**src/rtl/fft_level_sequencer_if.sv**
```systemverilog
// Handshake bundle between the FFT level sequencer and the address generator / frame controller.
// The sequencer side uses the master modport; the environment side uses slave.
interface fft_level_sequencer_if #(
    parameter int FFT_SIZE = 4096
);
    localparam int LEVELS  = $clog2(FFT_SIZE);
    localparam int LEVEL_W = (LEVELS > 1) ? $clog2(LEVELS) : 1;

    logic               fft_start;
    logic               fft_busy;
    logic               fft_done;
    logic               fft_error;
    logic               addr_gen_go;
    logic               addr_gen_busy;
    logic               fft_data_valid;
    logic [LEVEL_W-1:0] fft_level;
    logic               bank_sel;
    logic               level_done;

    modport master (
        input  fft_start, addr_gen_busy, fft_data_valid,
        output fft_busy, fft_done, fft_error, addr_gen_go, fft_level, bank_sel, level_done
    );

    modport slave (
        output fft_start, addr_gen_busy, fft_data_valid,
        input  fft_busy, fft_done, fft_error, addr_gen_go, fft_level, bank_sel, level_done
    );
endinterface

```
**src/rtl/fft_level_sequencer.sv**
```systemverilog
// Launches the FFT address generator once per radix-2 level, waits for the butterfly
// pipeline to drain between levels, and reports frame done / generator-unresponsive error.
module fft_level_sequencer #(
    parameter int FFT_SIZE     = 4096,
    parameter int LEVELS       = $clog2(FFT_SIZE),
    parameter int BFLY_LATENCY = 7
) (
    input  logic                         clk,
    input  logic                         reset,
    fft_level_sequencer_if.master        bus
);
    localparam int LEVEL_W = (LEVELS > 1) ? $clog2(LEVELS) : 1;
    localparam int CNT_W   = $clog2(BFLY_LATENCY + 1);
    localparam logic [LEVEL_W-1:0] LAST_LEVEL = LEVEL_W'(LEVELS - 1);
    localparam logic [CNT_W-1:0]   CNT_MAX    = CNT_W'(BFLY_LATENCY);
    localparam logic [CNT_W-1:0]   CNT_EXIT   = CNT_W'(BFLY_LATENCY - 1);

    typedef enum logic [2:0] {
        S_IDLE   = 3'd0,
        S_LAUNCH = 3'd1,
        S_ARM    = 3'd2,
        S_RUN    = 3'd3,
        S_DRAIN  = 3'd4,
        S_NEXT   = 3'd5,
        S_DONE   = 3'd6,
        S_ERROR  = 3'd7
    } state_t;

    state_t             state_r;
    state_t             state_s;
    logic [LEVEL_W-1:0] level_r;
    logic               bank_r;
    logic [CNT_W-1:0]   drain_cnt_r;
    logic               busy_r;
    logic               done_r;
    logic               error_r;
    logic               go_r;
    logic               level_done_r;

    // Next-state decode.
    always_comb begin
        state_s = state_r;
        case (state_r)
            S_IDLE: begin
                if (bus.fft_start) state_s = S_LAUNCH;
                else               state_s = S_IDLE;
            end
            S_LAUNCH: state_s = S_ARM;
            S_ARM: begin
                if (bus.addr_gen_busy) state_s = S_RUN;
                else                   state_s = S_ERROR;
            end
            S_RUN: begin
                if (bus.addr_gen_busy) state_s = S_RUN;
                else                   state_s = S_DRAIN;
            end
            S_DRAIN: begin
                // Wait for both the latency floor and the last write-back beat.
                if (!bus.fft_data_valid && (drain_cnt_r >= CNT_EXIT)) state_s = S_NEXT;
                else                                                  state_s = S_DRAIN;
            end
            S_NEXT: begin
                if (level_r == LAST_LEVEL) state_s = S_DONE;
                else                       state_s = S_LAUNCH;
            end
            S_DONE: state_s = S_IDLE;
            S_ERROR: begin
                if (bus.fft_start) state_s = S_LAUNCH;
                else               state_s = S_ERROR;
            end
            default: state_s = S_IDLE;
        endcase
    end

    // State register plus outputs registered from the next-state decode.
    always_ff @(posedge clk) begin
        if (reset) begin
            state_r      <= S_IDLE;
            busy_r       <= 1'b0;
            done_r       <= 1'b0;
            error_r      <= 1'b0;
            go_r         <= 1'b0;
            level_done_r <= 1'b0;
        end else begin
            state_r      <= state_s;
            busy_r       <= (state_s inside {S_LAUNCH, S_ARM, S_RUN, S_DRAIN, S_NEXT, S_DONE});
            done_r       <= (state_s == S_DONE);
            error_r      <= (state_s == S_ERROR);
            go_r         <= (state_s == S_LAUNCH);
            level_done_r <= (state_s == S_NEXT);
        end
    end

    // Level index, ping-pong bank and drain counter.
    always_ff @(posedge clk) begin
        if (reset) begin
            level_r     <= {LEVEL_W{1'b0}};
            bank_r      <= 1'b0;
            drain_cnt_r <= {CNT_W{1'b0}};
        end else begin
            if (((state_r == S_IDLE) || (state_r == S_ERROR)) && bus.fft_start) begin
                level_r <= {LEVEL_W{1'b0}};
                bank_r  <= 1'b0;
            end else if ((state_r == S_NEXT) && (level_r != LAST_LEVEL)) begin
                level_r <= level_r + LEVEL_W'(1);
                bank_r  <= ~bank_r;
            end
            if (state_r == S_RUN) begin
                drain_cnt_r <= {CNT_W{1'b0}};
            end else if ((state_r == S_DRAIN) && (drain_cnt_r < CNT_MAX)) begin
                drain_cnt_r <= drain_cnt_r + CNT_W'(1);
            end
        end
    end

    assign bus.fft_busy    = busy_r;
    assign bus.fft_done    = done_r;
    assign bus.fft_error   = error_r;
    assign bus.addr_gen_go = go_r;
    assign bus.fft_level   = level_r;
    assign bus.bank_sel    = bank_r;
    assign bus.level_done  = level_done_r;
endmodule

```
**src/flat_wrapper.sv**
```systemverilog
// flat-port wrapper written by rule: the top's interface ports become plain ports
module fft_level_sequencer_flat 
#(
    parameter int FFT_SIZE     = 4096,
    parameter int LEVELS       = $clog2(FFT_SIZE),
    parameter int BFLY_LATENCY = 7
)
  (clk, reset, bus_fft_start, bus_addr_gen_busy, bus_fft_data_valid, bus_fft_busy, bus_fft_done, bus_fft_error, bus_addr_gen_go, bus_fft_level, bus_bank_sel, bus_level_done);
  fft_level_sequencer_if #(.FFT_SIZE(FFT_SIZE)) bus_i ();
  input  logic clk;
  input  logic reset;
  input wire logic [$bits(bus_i.fft_start)-1:0] bus_fft_start;
  input wire logic [$bits(bus_i.addr_gen_busy)-1:0] bus_addr_gen_busy;
  input wire logic [$bits(bus_i.fft_data_valid)-1:0] bus_fft_data_valid;
  output wire logic [$bits(bus_i.fft_busy)-1:0] bus_fft_busy;
  output wire logic [$bits(bus_i.fft_done)-1:0] bus_fft_done;
  output wire logic [$bits(bus_i.fft_error)-1:0] bus_fft_error;
  output wire logic [$bits(bus_i.addr_gen_go)-1:0] bus_addr_gen_go;
  output wire logic [$bits(bus_i.fft_level)-1:0] bus_fft_level;
  output wire logic [$bits(bus_i.bank_sel)-1:0] bus_bank_sel;
  output wire logic [$bits(bus_i.level_done)-1:0] bus_level_done;
  assign bus_i.fft_start = bus_fft_start;
  assign bus_i.addr_gen_busy = bus_addr_gen_busy;
  assign bus_i.fft_data_valid = bus_fft_data_valid;
  assign bus_fft_busy = bus_i.fft_busy;
  assign bus_fft_done = bus_i.fft_done;
  assign bus_fft_error = bus_i.fft_error;
  assign bus_addr_gen_go = bus_i.addr_gen_go;
  assign bus_fft_level = bus_i.fft_level;
  assign bus_bank_sel = bus_i.bank_sel;
  assign bus_level_done = bus_i.level_done;
  fft_level_sequencer #(.FFT_SIZE(FFT_SIZE), .LEVELS(LEVELS), .BFLY_LATENCY(BFLY_LATENCY)) u_core (.clk(clk), .reset(reset), .bus(bus_i));
endmodule
```
**config.mk**
```make
export PLATFORM = asap7
export DESIGN_NAME = fft_level_sequencer_flat
export DESIGN_NICKNAME = d
export VERILOG_FILES = /design/src/rtl/fft_level_sequencer_if.sv /design/src/rtl/fft_level_sequencer.sv /design/src/flat_wrapper.sv
export SDC_FILE = /design/constraint.sdc
export NUM_CORES = 1
export LEC_CHECK = 0
export BUFFER_PORTS_ARGS = -buffer_cell BUFx4_ASAP7_75t_R
export CORE_UTILIZATION = 50
export CORNER = WC
export DETAILED_ROUTE_END_ITERATION = 10
export PLACE_DENSITY = 0.76
export SYNTH_ARGS = -nofsm -noshare
export SYNTH_HDL_FRONTEND = slang
export SYNTH_SLANG_ARGS = --single-unit
```
**constraint.sdc**
```tcl
# times in ps, capacitances in fF
create_clock -name clk -period 340 [get_ports clk]
set_input_delay 68 -clock clk [delete_from_list [all_inputs] [get_ports clk]]
set_output_delay 68 -clock clk [all_outputs]
set_load 5 [all_outputs]
```
**asap7_excerpts/config.mk**
```make
# From asap7/config.mk (excerpt)
# A value set with ?= is a default, which the design's own settings replace.
export DONT_USE_CELLS          = *x1p*_ASAP7* *xp*_ASAP7*
export DONT_USE_CELLS          += SDF* ICG*
export IO_PLACER_H             ?= M4
export IO_PLACER_V             ?= M5
export MIN_ROUTING_LAYER       ?= M2
export MIN_CLK_ROUTING_LAYER   ?= M4
export MAX_ROUTING_LAYER       ?= M7
```
**asap7_excerpts/tech.lef**
```lef
# From asap7/lef/asap7_tech_1x_201209.lef (excerpt)
LAYER M1
  TYPE ROUTING ;
  DIRECTION VERTICAL ;
  PITCH 0.036 ;
  WIDTH 0.018 ;
END M1
LAYER M2
  TYPE ROUTING ;
  DIRECTION HORIZONTAL ;
  WIDTH 0.018 ;
  PITCH 0.045 0.036 ;
END M2
LAYER M3
  TYPE ROUTING ;
  DIRECTION VERTICAL ;
  PITCH 0.036 ;
  WIDTH 0.018 ;
END M3
LAYER M4
  TYPE ROUTING ;
  DIRECTION HORIZONTAL ;
  PITCH 0.048 ;
  WIDTH 0.024 ;
END M4
LAYER M5
  TYPE ROUTING ;
  DIRECTION VERTICAL ;
  PITCH 0.048 ;
  WIDTH 0.024 ;
END M5
LAYER M6
  TYPE ROUTING ;
  DIRECTION HORIZONTAL ;
  PITCH 0.064 ;
  WIDTH 0.032 ;
END M6
LAYER M7
  TYPE ROUTING ;
  DIRECTION VERTICAL ;
  PITCH 0.064 ;
  WIDTH 0.032 ;
  TYPE ROUTING ;
  DIRECTION VERTICAL ;
END M7
# From asap7/lef/asap7sc7p5t_28_R_1x_220121a.lef (excerpt)
SITE asap7sc7p5t
  CLASS CORE ;
  SIZE 0.054 BY 0.270 ;
END asap7sc7p5t
```
**asap7_excerpts/setRC.tcl**
```tcl
# From asap7/setRC.tcl (excerpt)
# Resistance in kohm and capacitance in fF, per um of wire. Final timing uses extracted values instead.
set_layer_rc -layer M2 -resistance 4.62311E-02 -capacitance 1.84542E-01
set_layer_rc -layer M3 -resistance 3.63251E-02 -capacitance 1.53955E-01
set_layer_rc -layer M4 -resistance 2.03083E-02 -capacitance 1.89434E-01
set_layer_rc -layer M5 -resistance 1.93005E-02 -capacitance 1.71593E-01
set_layer_rc -layer M6 -resistance 1.18619E-02 -capacitance 1.76146E-01
set_layer_rc -layer M7 -resistance 1.25311E-02 -capacitance 1.47030E-01
set_wire_rc -signal -resistance 3.23151E-02 -capacitance 1.73323E-01
set_wire_rc -clock -resistance 5.13971E-02 -capacitance 1.44549E-01
```
**asap7_excerpts/cells.lib**
```liberty
/* Parts of the Liberty data used for synthesis and timing (excerpt, values as in the source).
   Cells: for some kinds of gate, the type with the most total area after synthesis of the first
   run. Some cells of the worst setup path after synthesis of the first run are included. Some of
   that path's arcs have their delay table, in full. All files have the units and conditions of the
   first. Other cells, attributes and tables are omitted. */
/* asap7/lib/NLDM/asap7sc7p5t_INVBUF_RVT_SS_nldm_220122.lib.gz */
library (asap7sc7p5t_INVBUF_RVT_SS_nldm_211120) {
  delay_model : table_lookup;
  capacitive_load_unit (1,ff);
  leakage_power_unit : "1pW";
  time_unit : "1ps";
  voltage_unit : "1V";
  nom_temperature : 100;
  nom_voltage : 0.63;
  operating_conditions (PVT_0P63V_100C) {
    process : 1;
    temperature : 100;
    voltage : 0.63;
  }
  cell (INVx1_ASAP7_75t_R) {
    area : 0.04374;
    leakage_power () {
      value : 707.158;
    }
    pin (Y) {
      direction : output;
      function : "!A";
    }
    pin (A) {
      direction : input;
      capacitance : 0.578766;
    }
  }
}
/* asap7/lib/NLDM/asap7sc7p5t_SEQ_RVT_SS_nldm_220123.lib */
library (asap7sc7p5t_SEQ_RVT_SS_nldm_220123) {
  lu_table_template (delay_template_7x7) {
    variable_1 : input_net_transition;
    variable_2 : total_output_net_capacitance;
  }
  cell (DFFHQNx1_ASAP7_75t_R) {
    area : 0.2916;
    leakage_power () {
      value : 3148.24;
    }
    pin (QN) {
      direction : output;
      function : "IQN";
      timing () {
        related_pin : "CLK";
        timing_sense : non_unate;
        timing_type : rising_edge;
        cell_rise (delay_template_7x7) {
          index_1 ("5, 10, 20, 40, 80, 160, 320");
          index_2 ("0.72, 1.44, 2.88, 5.76, 11.52, 23.04, 46.08");
          values ( \
            "68.8935, 76.5347, 89.0468, 110.158, 148.157, 222.098, 369.315", \
            "70.7005, 78.3365, 90.8545, 111.962, 149.964, 223.905, 371.122", \
            "74.3807, 82.0118, 94.5251, 115.641, 153.635, 227.579, 374.803", \
            "81.1795, 88.81, 101.323, 122.435, 160.434, 234.392, 381.591", \
            "91.51, 99.1698, 111.686, 132.8, 170.79, 244.732, 391.961", \
            "106.218, 113.873, 126.389, 147.51, 185.513, 259.439, 406.666", \
            "126.752, 134.408, 146.944, 168.06, 206.058, 280.033, 427.459" \
          );
        }
      }
    }
    pin (CLK) {
      direction : input;
      capacitance : 0.446638;
    }
    pin (D) {
      direction : input;
      capacitance : 0.524726;
    }
    ff (IQN,IQNN) {
      clocked_on : "CLK";
      next_state : "!D";
    }
  }
}
/* asap7/lib/NLDM/asap7sc7p5t_SIMPLE_RVT_SS_nldm_211120.lib.gz */
library (asap7sc7p5t_SIMPLE_RVT_SS_nldm_211120) {
  lu_table_template (delay_template_7x7_x1) {
    variable_1 : input_net_transition;
    variable_2 : total_output_net_capacitance;
  }
  cell (AND2x2_ASAP7_75t_R) {
    area : 0.08748;
    leakage_power () {
      value : 2258.46;
    }
    pin (Y) {
      direction : output;
      function : "(A * B)";
    }
    pin (A) {
      direction : input;
      capacitance : 0.447496;
    }
    pin (B) {
      direction : input;
      capacitance : 0.490388;
    }
  }
  cell (NAND2x1_ASAP7_75t_R) {
    area : 0.08748;
    leakage_power () {
      value : 1019.9;
    }
    pin (Y) {
      direction : output;
      function : "(!A) + (!B)";
    }
    pin (A) {
      direction : input;
      capacitance : 0.924899;
    }
    pin (B) {
      direction : input;
      capacitance : 0.924444;
    }
  }
  cell (OR3x1_ASAP7_75t_R) {
    area : 0.08748;
    leakage_power () {
      value : 1201.74;
    }
    pin (Y) {
      direction : output;
      function : "(A) + (B) + (C)";
    }
    pin (A) {
      direction : input;
      capacitance : 0.549179;
    }
    pin (B) {
      direction : input;
      capacitance : 0.510903;
    }
    pin (C) {
      direction : input;
      capacitance : 0.511424;
    }
  }
  cell (OR4x2_ASAP7_75t_R) {
    area : 0.11664;
    pin (Y) {
      direction : output;
      function : "(A) + (B) + (C) + (D)";
      timing () {
        related_pin : "D";
        timing_sense : positive_unate;
        timing_type : combinational;
        cell_fall (delay_template_7x7_x1) {
          index_1 ("5, 10, 20, 40, 80, 160, 320");
          index_2 ("1.44, 2.88, 5.76, 11.52, 23.04, 46.08, 92.16");
          values ( \
            "70.5259, 77.8506, 89.2676, 107.513, 138.646, 196.031, 308.098", \
            "71.624, 78.9648, 90.3774, 108.695, 139.78, 197.124, 309.219", \
            "73.4772, 80.8113, 92.2387, 110.545, 141.662, 198.991, 311.07", \
            "76.6052, 83.9316, 95.3649, 113.635, 144.793, 202.13, 314.197", \
            "82.3761, 89.707, 101.082, 119.359, 150.543, 207.926, 319.977", \
            "90.5438, 98.1968, 110.003, 128.735, 160.209, 217.711, 329.719", \
            "102.34, 110.359, 122.743, 142.37, 174.654, 232.854, 345.118" \
          );
        }
      }
    }
    pin (A) {
      direction : input;
      capacitance : 0.552405;
    }
    pin (B) {
      direction : input;
      capacitance : 0.507768;
    }
    pin (C) {
      direction : input;
      capacitance : 0.505396;
    }
    pin (D) {
      direction : input;
      capacitance : 0.523285;
    }
  }
}
```
The excerpt's cells in the synthesized netlist of the first run
{ "synth_cell_usage": {"columns": ["lib_cell", "n", "area_um2"], "rows": [
  ["DFFHQNx1", 16, 4.666],
  ["INVx1", 18, 0.787],
  ["AND2x2", 8, 0.700],
  ["NAND2x1", 8, 0.700],
  ["OR3x1", 7, 0.612],
  ["OR4x2", 1, 0.117],
  ["other types (20)", 48, 5.030],
  ["all cells", 106, 12.612]
]} }

Cell delays on the worst setup path before layout of the first run
No wires, ideal clock.
{ "synth_launch": {"path_kind": "reg-to-reg", "launch_clock_arrival_ps": 0.0} }
{ "synth_path_arcs": {"columns": ["lib_cell", "arc", "edges", "input_slew_ps", "fanout", "output_load_fF", "arc_delay_ps"], "rows": [
  ["DFFHQNx1", "CLK -> QN", "rise -> rise", 0.0, 4, 4.09, 96.1],
  ["INVx4", "A -> Y", "rise -> fall", 75.0, 2, 5.52, 29.6],
  ["OR4x2", "D -> Y", "fall -> fall", 31.4, 8, 3.94, 86.8],
  ["AND2x2", "A -> Y", "fall -> fall", 41.6, 2, 1.70, 43.6],
  ["NAND2x1", "B -> Y", "fall -> rise", 17.1, 1, 0.38, 14.2],
  ["OA211x2", "C -> Y", "rise -> rise", 33.6, 1, 0.51, 41.4],
  ["BUFx2", "A -> Y", "rise -> rise", 19.1, 1, 0.52, 26.2]
]} }
{ "synth_path_end": {"arrival_time_ps": 338.0, "required_time_ps": 312.4, "setup_slack_ps": -25.6} }

==> metrics.md, run 1 <==
| Metric | Value |
|---|---|
| CTS sink cnt | 16 |
| Buf/Inv on CP | 1 |
| RSZ-0062 raised after global routing | yes |
| Max-slew violation count | 0 |
| Relative max-transition margin | 72.2% |
| TritonCTS Buffers | 3 |
| Die area | 49.3 sq um |
| Minimum clock period | 345 ps |
| Clk Tree Root Cell | BUFx2 |
| Measured slew at the worst slew-check pin | slightly below 90 ps |
| Area share of the leading cell type in the synthesized netlist | 37.0% |
| Kind of critical path | reg2reg |
| Startpoint Class | register |
| Clock buffer depth | 2 |
| Status | finished, violations left |
| Post-detailed-route count of antenna-violating nets | 0 |
| Fmax achieved | 2900 MHz |
| Die width | 7.02 microns |
| DRC violations left | 0 |
| Area growth from synthesis to layout | 28.4% |
| Largest net degree at the start of global routing | 15 |
| Finished Core Util | 67.1% |
| Synthesized area | roughly 13 sq um |
| Data arrival time of the critical path | 396 ps |
| Failing checks | setup timing |
| Area leader, netlist | DFFHQNx1 |
| Synth top cells by count | INVx1 (18), DFFHQNx1 (16), AND2x2 (8), NAND2x1 (8), OR3x1 (7) |
| Syn Nets | about 110 |
| Max-cap violations | 0 |
| Via count | 904 |
| Critical path endpoint category | register |
| Net Sw Power | 0.0288 mW |
| Most frequent cell after synthesis | INVx1 |
| I/O Buffers | 14 |
| Mapped Cells | 106 |
| Total detailed-routing wirelength | roughly 200 microns |
| Power share of the clock group | approximately a quarter |
| Comb pwr share | between 20 and 30% |
| Crit-path cells | BUFx3 > NOR2x1 > AOI22x1 > AO221x2 > AND2x2 > OA21x2 |
| CP max stage cell | DFFHQNx1 |
| Initial drt markers | 10 |
| Detailed Place HPWL | 161 microns |
| # diodes | 0 |
| Flop pwr share | 48.4% |
| Worst Slack Setup Final | -4.73 ps |
| Number of hold violations in the final report | 0 |
| First-pass GRT wire length | 344 microns |
| Leak | 237 nW |
| Internal Power | roughly 0.072 mW |
| Synth top area cells | DFFHQNx1 (37%), INVx1 (6.2%), AND2x2 (5.5%), NAND2x1 (5.5%), OR3x1 (4.9%) |
| WL/cell | 1.18 microns |
| I/O pin count | 15 |
| Cell row count | 18 |
| Top delay family on crit path | flip-flops |
| Placed Cells | 164 |
| Final GP Congestion | 0.471 |
| Fraction of layout cells with a size suffix above 1 | 43.6% |
| # setup viols final | 2 |
| Final std cells w/o fill | 169 |
| Fin nets | 139 |
| Period utilisation layout | 101% |
| Initial Util | around 52% |
| Clock Latency Late Sink | around 65 ps |
| Vias per cell | between 5 and 6 |
| Synth cell types | 26 |
| Post-synth top flop | DFFHQNx1 |
| Vias in the first global route | 878 |
| WHS | 19.7 ps |
| CTS tree | done |
| Clock slew at reported path FFs | 45 ps |
| H-tree depth | 1 |
| PD cells | 6260 nW/um^2 |
| Seq/Total Area, Yosys | 37.0% |
| Warnings, synthesis | 1 |
| Min-delay worst type | in2reg |
| Cts hold-fix bufs | 0 |
| Pre-antenna DRT Iters | 2 |
| Area of the core | 24.1 sq um |
| Layout Skew | 5.24 ps |
| Synthesized flop and latch total | 16 |
| Crit Path Max Fanout | 7 |
| Sw frac | 28.4% |
| Worst path max stage delay | around 120 ps |
| Share of flip-flops with an asynchronous set or reset | 0% |
| Max VDD drop | 2.97 mV |
| Worst Path Required | between 300 and 400 ps |
| Synthesized area per cell | 0.119 sq um |
| Chip height | 7.02 microns |
| Overall Global Routing Usage | 5.46% |
| GRT overflow | 0 |
==> stage by stage <==
stage / area (sq um) / setup slack, ps / TNS (ps) / power [mW]
2_1_floorplan: 12.7 / -17.9 / -53.7 / 0.0722
3_3_place_gp: 15.7 / -1.57 / -1.57 / 0.0777
3_5_place_dp: 15.7 / -3.47 / -3.47 / 0.0779
4_1_cts: 16.2 / -6.33 / -11.2 / 0.102
5_1_grt: 16.2 / -12.9 / -51.9 / 0.105
6_report: 16.2 / -4.73 / -6.83 / 0.101
==> cell families after synthesis <==
group,after synthesis,synth area share [%]
simple gates,44,32.4
buf+inv,26,12.3
compound gates,18,15.8
flops,16,37.0
xor+xnor,2,2.54
==> final timing paths <==
check | from | cells past startpoint | slack, ps | to
worst min register to register | u_core.drain_cnt_r[2] | 2 | 107 | u_core.drain_cnt_r[2]
worst min-delay path | reset | 2 | 20 | u_core.state_r[2]
worst max register to register | u_core.state_r[0] | 6 | -5 | u_core.bus.fft_busy
worst max-delay path | u_core.state_r[0] | 6 | -5 | u_core.bus.fft_busy
==> per-layer routing <==
layer / vias up / routed length, microns / GRT usage, %
M7: - / 0 / 0
M6: 0 / 0 / 0
M5: 0 / 6 / 2.58
M4: 11 / 13 / 2.61
M3: 30 / 92 / 9.89
M2: 466 / 88 / 11.9
M1: 397 / - / -
==> power by group through the flow <==
| stage | Sequential [mW] | Clock, mW | Combinational [mW] |
|---|---|---|---|
| after floorplan | 0.0504 | 0 | 0.0218 |
| after global placement | 0.0509 | 0 | 0.0268 |
| after detailed placement | 0.0509 | 0 | 0.0270 |
| after CTS | 0.0490 | 0.0257 | 0.0273 |
| after global routing | 0.0491 | 0.0273 | 0.0285 |
| final | 0.0491 | 0.0251 | 0.0272 |
==> placed cells by master (no fill, tap or decap), types with 2 or more instances in the layout <==
master,instances
INVx1,17
NAND2x1,8
OR4x1,3
AOI21x1,3
OA21x2,2
BUFx2,15
BUFx4f,4
AND2x4,4
DFFHQNx1,16
BUFx4,11
AO21x1,6
BUFx3,2
AND2x2,6
OA211x2,4
AND3x1,5
OR2x2,2
XNOR2x2,2
NOR2x1,6
OR3x1,7
==> final cells by class <==
cell class / count / area, sq um
inverter: 20 / 0.962
multi-input combinational: 64 / 6.52
timing repair buffer: 29 / 2.67
sequential: 16 / 4.67
tap: 36 / 1.05
fill: 133 / 7.95
clock buffer: 4 / 0.335
==> worst register-to-register path: stages (launching register included) <==
cell and delay (ps):
DFFHQNx1 117, BUFx3 51, NOR2x1 19, AOI22x1 24, AO221x2 59, AND2x2 33
OA21x2 29
==> timing repair <==
action,in CTS,in global routing
pin swaps,3,6
setup buffers,1,1
gates cloned,0,0
resized for setup,4,3
setup endpoints to repair,5,9
==> sequential cells by signal (all words and copies together), names as in the netlist <==
signal                  cells
u_core.bus.addr_gen_go      1
u_core.bus.bank_sel         1
u_core.bus.fft_busy         1
u_core.bus.fft_done         1
u_core.bus.fft_error        1
u_core.bus.fft_level        4
u_core.bus.level_done       1
u_core.drain_cnt_r          3
u_core.state_r              3
Power figures use the tool's default switching activity.
==> run 2, diff against run 1 <==
- CORE_UTILIZATION: 50 -> 59
- PLACE_DENSITY: 0.76 -> 0.84
- clock period: 340 -> 430 ps (I/O delays scaled with it)
==> run 2 against run 1 <==
Effect of this change: the run now ends clean; global-route usage rose by 0.66 points; utilization up 7.5 points; cell area down 8.7%; clock skew barely moved; count of clock-buffer cells in the layout unchanged; worst hold slack better by 20 ps; clock power fell by 21%; highest routed layer unchanged.
==> metrics.md, run 2 (synthesis gave the netlist of run 1 again) <==
| Metric | Value |
|---|---|
| Internal Power | 0.0555 mW (-23%) |
| Chip height | 6.62 microns (-5.7%) |
| Largest net degree at the start of global routing | 12 (-3) |
| Worst path max stage delay | 141 ps (+24 ps) |
| Flop pwr share | 51.4% (+3.0 points) |
| Initial drt markers | 27 (+17) |
| Cell row count | 16 (-2) |
| Data arrival time of the critical path | 449 ps (+54 ps) |
| Fraction of layout cells with a size suffix above 1 | 36.1% (-7.5 points) |
| First-pass GRT wire length | 336 microns (-2.3%) |
| Dpl ws | 53.6 ps (+57.1 ps) |
| Fin nets | 125 (-10%) |
| Max-slew violation count | 0 (unchanged) |
| Commonest non-fill, non-tap cell in the layout | INVx1 |
| Max FFs per register | 4 (unchanged) |
| Post-detailed-route count of antenna-violating nets | 0 (unchanged) |
| Area of the core | 19.8 sq um (-18%) |
| Multi-input gate area | 6.40 sq um (-1.8%) |
| I/O Buffers | 14 (unchanged) |
| Measured slew at the worst slew-check pin | 139 ps (+49.7 ps) |
| Crit-path cells | NOR2x1 > AND2x2 > AO221x2 > AND2x2 > OA21x2 |
| CTS sink cnt | 16 (unchanged) |
| Worst Path Required | 499 ps (+109 ps) |
| Post_cts resized | 0 (-4) |
| M3 Use GR | 12.4% (+2.5 points) |
| Most used cell, CP | AND2x2 |
| Final GP Congestion | 0.473 (+0.47%) |
| Comb pwr share | 23.2% (-3.6 points) |
| CTS tree | done |
| Filler cell count | 109 (-18%) |
| I/O pin count | 15 (unchanged) |
| GRT Max-Usage Layer | M2 |
| Cts hold-fix bufs | 0 (unchanged) |
| Clock slew at reported path FFs | 45 ps (about the same) |
| Total detailed-routing wirelength | 200 microns (unchanged) |
| Buf/Inv on CP | 0 (-1) |
| CP max stage cell | DFFHQNx1 |
| Setup bufs post-CTS | 0 (-1) |
| Vias in the first global route | 862 (-1.8%) |
| Kind of critical path | reg2reg |
| Number of hold violations in the final report | 0 (unchanged) |
| Overall Global Routing Usage | 6.11% (+0.66 points) |
| Critical path endpoint category | register |
| Detailed Place HPWL | 165 microns (+2.4%) |
| Clk Tree Root Cell | BUFx2 |
| Leak | 205 nW (-13%) |
| WL/cell | 1.32 microns (+12%) |
| Vias per cell | 6.06 (+13%) |
| Sw frac | 28.8% (+0.36 points) |
| Fin Setup TNS | 0 ps (+6.83 ps) |
| Finished Core Util | 74.6% (+7.5 points) |
| Fmax achieved | 2630 MHz (-9.2%) |
| Most frequent cells in the layout | INVx1 (18), DFFHQNx1 (16), BUFx4 (14) |
| Max VDD drop | 2.48 mV (-17%) |
| Power share of the clock group | 25.4% (+0.6 points) |
| Period utilisation layout | 88.3% (-13 points) |
| Min-delay worst type | in2reg |
| Worst Slack Setup Final | 50.3 ps (+55.0 ps) |
| Initial Util | 63.6% (+11 points) |
| H-tree depth | 1 (unchanged) |
| Relative max-transition margin | 56.6% (-16 points) |
| Layout Skew | 5.21 ps (-0.0259 ps) |
| GRT overflow | 0 (unchanged) |
| Placed Cells | 147 (-10%) |
| Status | finished, final reports clean |
| Minimum clock period | 380 ps (+35.0 ps) |
| Die area | 43.9 sq um (-11%) |
| Area growth from synthesis to layout | 17.2% |
| PD cells | 5290 nW/um^2 (-15%) |
| Reg area | 4.67 sq um (unchanged) |
| Via count | 915 (+1.2%) |
| Max-cap violations | 0 (unchanged) |
| Clock buffer depth | 2 (unchanged) |
| M2 Use GR | 12.7% (+0.77 points) |
| Net Sw Power | 0.0225 mW (-22%) |
| Pre-antenna DRT Iters | 2 (unchanged) |
| Total power | 0.0782 mW (-23%) |
| TritonCTS Buffers | 3 (unchanged) |
| DRC violations left | 0 (unchanged) |
| Final std cells w/o fill | 151 (-11%) |
| # setup viols final | 0 (-2) |
| Startpoint Class | register |
| Global Route M4 Usage | 2.45% (-0.16 points) |
| Top delay family on crit path | simple AND/OR/NAND/NOR gates |
| Clock Latency Late Sink | 65 ps (about the same) |
| RSZ-0062 raised after global routing | no |
| # diodes | 0 (unchanged) |
| Crit Path Max Fanout | 11 (+4) |
| Die width | 6.62 microns (-5.7%) |
## run 2: per-stage QoR
| step | area, sq um | hold slack (ps) |
|---|---|---|
| 2_1_floorplan | 12.6 | 77.3 |
| 3_3_place_gp | 14.4 | 86.2 |
| 3_5_place_dp | 14.4 | 87.9 |
| 6_report | 14.8 | 40.2 |
| 4_1_cts | 14.8 | 40.2 |
| 5_1_grt | 14.8 | 37.7 |
## run 2: cell type report
| cell class | instances | share of cell area [%] |
|---|---|---|
| multi-input cells | 64 | 43.3 |
| repair buffers | 15 | 10.2 |
| inverters | 20 | 6.41 |
| well taps | 32 | 6.31 |
| clock buffers | 4 | 2.27 |
| flip-flops and latches | 16 | 31.6 |
## run 2: path summary, 6_finish.rpt
| kind | start | endpoint | slack, ps | cells after the start |
|---|---|---|---|---|
| setup / recovery | u_core.state_r[0] | u_core.bus.fft_busy | 50 | 5 |
| hold / removal | reset | u_core.state_r[2] | 40 | 2 |
| hold reg to reg | u_core.drain_cnt_r[2] | u_core.drain_cnt_r[2] | 87 | 1 |
| setup reg to reg | u_core.state_r[0] | u_core.bus.fft_busy | 50 | 5 |
## run 2: power by group through the flow
stage / clock [mW] / combinational, mW / sequential (mW)
3_3_place_gp: 0 / 0.0178 / 0.0416
6_report: 0.0199 / 0.0181 / 0.0402
3_5_place_dp: 0 / 0.0181 / 0.0417
5_1_grt: 0.0211 / 0.0189 / 0.0404
4_1_cts: 0.0199 / 0.0182 / 0.0402
2_1_floorplan: 0 / 0.0172 / 0.0399
## run 2: per-layer routing
metal | part of all wire, % | routed length, microns | vias to the layer above
M3 | 49 | 98 | 59
M1 | - | - | 369
M2 | 36 | 71 | 477
M7 | 0 | 0 | -
M4 | 12 | 23 | 10
M6 | 0 | 0 | 0
M5 | 3.5 | 7 | 0
==> run 3, diff against run 2 <==
- REMOVE_ABC_BUFFERS: not set -> 1
==> run 3 against run 2 <==
Effect of this change: via count is 2.7% lower; worst hold slack worse by 1.7 ps; register-to-register slack better by 3 ps; cell area stayed put; global-route usage is 0.37 points lower; sequential share of layout area stayed put; clock skew is 0.23 ps lower; non-clock buffer count stayed put; highest routed layer unchanged.
==> metrics.md, run 3 (synthesis gave the netlist of run 1 again) <==
| Metric | Value |
|---|---|
| Die area | 43.9 sq um (unchanged) |
| Hold Startpoint | reset |
| Fin nets | 125 (unchanged) |
| Final GP Congestion | 0.472 (-0.21%) |
| FF-to-FF End | u_core.bus.fft_busy |
| # setup viols final | 0 (unchanged) |
| Max-cap violations | 0 (unchanged) |
| Most frequent cells in the layout | INVx1 (18), DFFHQNx1 (16), BUFx4 (14) |
| Minimum clock period | 377 ps (-2.85 ps) |
| Hold EP | u_core.state_r[2] |
| Fmax achieved | 2650 MHz (+0.76%) |
| DRC violations left | 0 (unchanged) |
| Period utilisation layout | 87.7% (-0.66 points) |
| Via count | 890 (-2.7%) |
| Most used cell, CP | AND2x2 |
| PD cells | 5280 nW/um^2 (-0.21%) |
| Area growth from synthesis to layout | 17.2% (unchanged) |
| Data arrival time of the critical path | 446 ps (-3 ps) |
| Clk Tree Root Cell | BUFx2 |
| Clock Latency Late Sink | 65 ps (about the same) |
| RSZ-0062 raised after global routing | no |
| Worst path max stage delay | 140 ps (about the same) |
| Clock buffer depth | 2 (unchanged) |
| CTS sink cnt | 16 (unchanged) |
| Measured slew at the worst slew-check pin | 136 ps (-2.33 ps) |
| Area of the core | 19.8 sq um (unchanged) |
| Fraction of layout cells with a size suffix above 1 | 36.1% (unchanged) |
| M2 Use GR | 12.6% (-0.066 points) |
| Max-slew violation count | 0 (unchanged) |
| Cts hold-fix bufs | 0 (unchanged) |
| Max VDD drop | 1.85 mV (-25%) |
| Post-detailed-route count of antenna-violating nets | 0 (unchanged) |
| Relative max-transition margin | 57.4% (+0.73 points) |
| Startpoint Class | register |
| H-tree depth | 1 (unchanged) |
| Cell row count | 16 (unchanged) |
| Die width | 6.62 microns (unchanged) |
| Initial Util | 63.6% (unchanged) |
| Total detailed-routing wirelength | 195 microns (-2.5%) |
| GRT overflow | 0 (unchanged) |
| Min-delay worst type | in2reg |
| WL/cell | 1.29 microns (-2.5%) |
| Initial drt markers | 17 (-37%) |
| Fin Setup TNS | 0 ps (unchanged) |
| First-pass GRT wire length | 318 microns (-5.4%) |
| Vias in the first global route | 804 (-6.7%) |
| TritonCTS Buffers | 3 (unchanged) |
| Crit-path cells | NOR2x1 > AND2x2 > AO221x2 > AND2x2 > OA21x2 |
| Clock slew at reported path FFs | 44 ps (about the same) |
| Number of hold violations in the final report | 0 (unchanged) |
| Layout Skew | 4.98 ps (-0.231 ps) |
| Vias per cell | 5.89 (-2.7%) |
| Post_cts resized | 0 (unchanged) |
| # diodes | 0 (unchanged) |
| Setup bufs post-CTS | 0 (unchanged) |
| Max FFs per register | 4 (unchanged) |
| Critical R2R Launch | u_core.state_r[0] |
| Kind of critical path | reg2reg |
| Placed Cells | 147 (unchanged) |
| Detailed Place HPWL | 153 microns (-7.4%) |
| Chip height | 6.62 microns (unchanged) |
| CTS tree | done |
| Crit Path Max Fanout | 11 (unchanged) |
| Final std cells w/o fill | 151 (unchanged) |
| Worst Path Required | 499 ps (about the same) |
| Largest net degree at the start of global routing | 12 (unchanged) |
| Hold Path Cell Cnt | 2 (unchanged) |
| Overall Global Routing Usage | 5.74% (-0.37 points) |
| WHS | 38.5 ps (-1.70 ps) |
| CP max stage cell | DFFHQNx1 |
| Critical path endpoint category | register |
| Global Route M4 Usage | 2.65% (+0.20 points) |
| Commonest non-fill, non-tap cell in the layout | INVx1 |
| M3 Use GR | 10.6% (-1.8 points) |
| I/O Buffers | 14 (unchanged) |
| Dpl ws | 55.5 ps (+1.88 ps) |
| R2R Setup Slk | 53 ps (+3 ps) |
| Reg2reg path depth | 5 (unchanged) |
| Worst Slack Setup Final | 53.1 ps (+2.85 ps) |
| GRT Max-Usage Layer | M2 |
| Pre-antenna DRT Iters | 2 (unchanged) |
| Filler cell count | 106 (-2.8%) |
| I/O pin count | 15 (unchanged) |
| Leak | 205 nW (unchanged) |
| Total power | 0.0780 mW (-0.21%) |
| Status | finished, final reports clean |
==> run 3: cell counts in the layout (fill, tap and decap cells not counted) <==
No cell type changed its count.
==> run 3: cell type report <==
cell class / count / area (sq um) / share of cell area, %
clock buffers: 4 / 0.335 / 2.27
multi-input cells: 64 / 6.40 / 43.3
well taps: 32 / 0.933 / 6.31
repair buffers: 15 / 1.50 / 10.2
inverters: 20 / 0.948 / 6.41
flip-flops and latches: 16 / 4.67 / 31.6
==> run 3: stage by stage <==
| step | utilization, % | cell area (sq um) |
|---|---|---|
| after floorplan | - | 12.0 |
| after global placement | 72.9 | 14.4 |
| after detailed placement | 72.9 | 14.4 |
| after CTS | 74.6 | 14.8 |
| after global routing | 74.6 | 14.8 |
| final | 74.6 | 14.8 |
==> run 3: how the worst max path moves through the flow <==
stage                                        from                  end  slack (ps)  cells past startpoint
after floorplan           u_core.bus.fft_level[2]  u_core.bus.fft_busy          71                      5
after global placement          u_core.state_r[0]  u_core.bus.fft_busy          63                      5
after detailed placement        u_core.state_r[0]  u_core.bus.fft_busy          55                      5
after CTS                       u_core.state_r[0]  u_core.bus.fft_busy          56                      5
after global routing            u_core.state_r[0]  u_core.bus.fft_busy          45                      5
final                           u_core.state_r[0]  u_core.bus.fft_busy          53                      5
==> run 3: metal layers <==
| layer | share of wire, % | vias up | wire length [microns] |
|---|---|---|---|
| M1 | - | 369 | - |
| M2 | 39 | 454 | 76 |
| M3 | 45 | 55 | 87 |
| M4 | 12 | 12 | 23 |
| M5 | 3.6 | 0 | 7 |
| M6 | 0 | 0 | 0 |
| M7 | 0 | - | 0 |
==> run 3: report_power, final <==
group	switching [mW]	internal, mW
Sequential	0.00277	0.0374
Combinational	0.00869	0.00925
Clock	0.0109	0.00888
Total	0.0223	0.0555
==> run 3: worst max-delay path: cells and delay by family (launching register included) <==
family	cells	cell delay (ps)
DFF	1	140
and+or+nand+nor	3	141
AOI/OAI and AO/OA	2	100
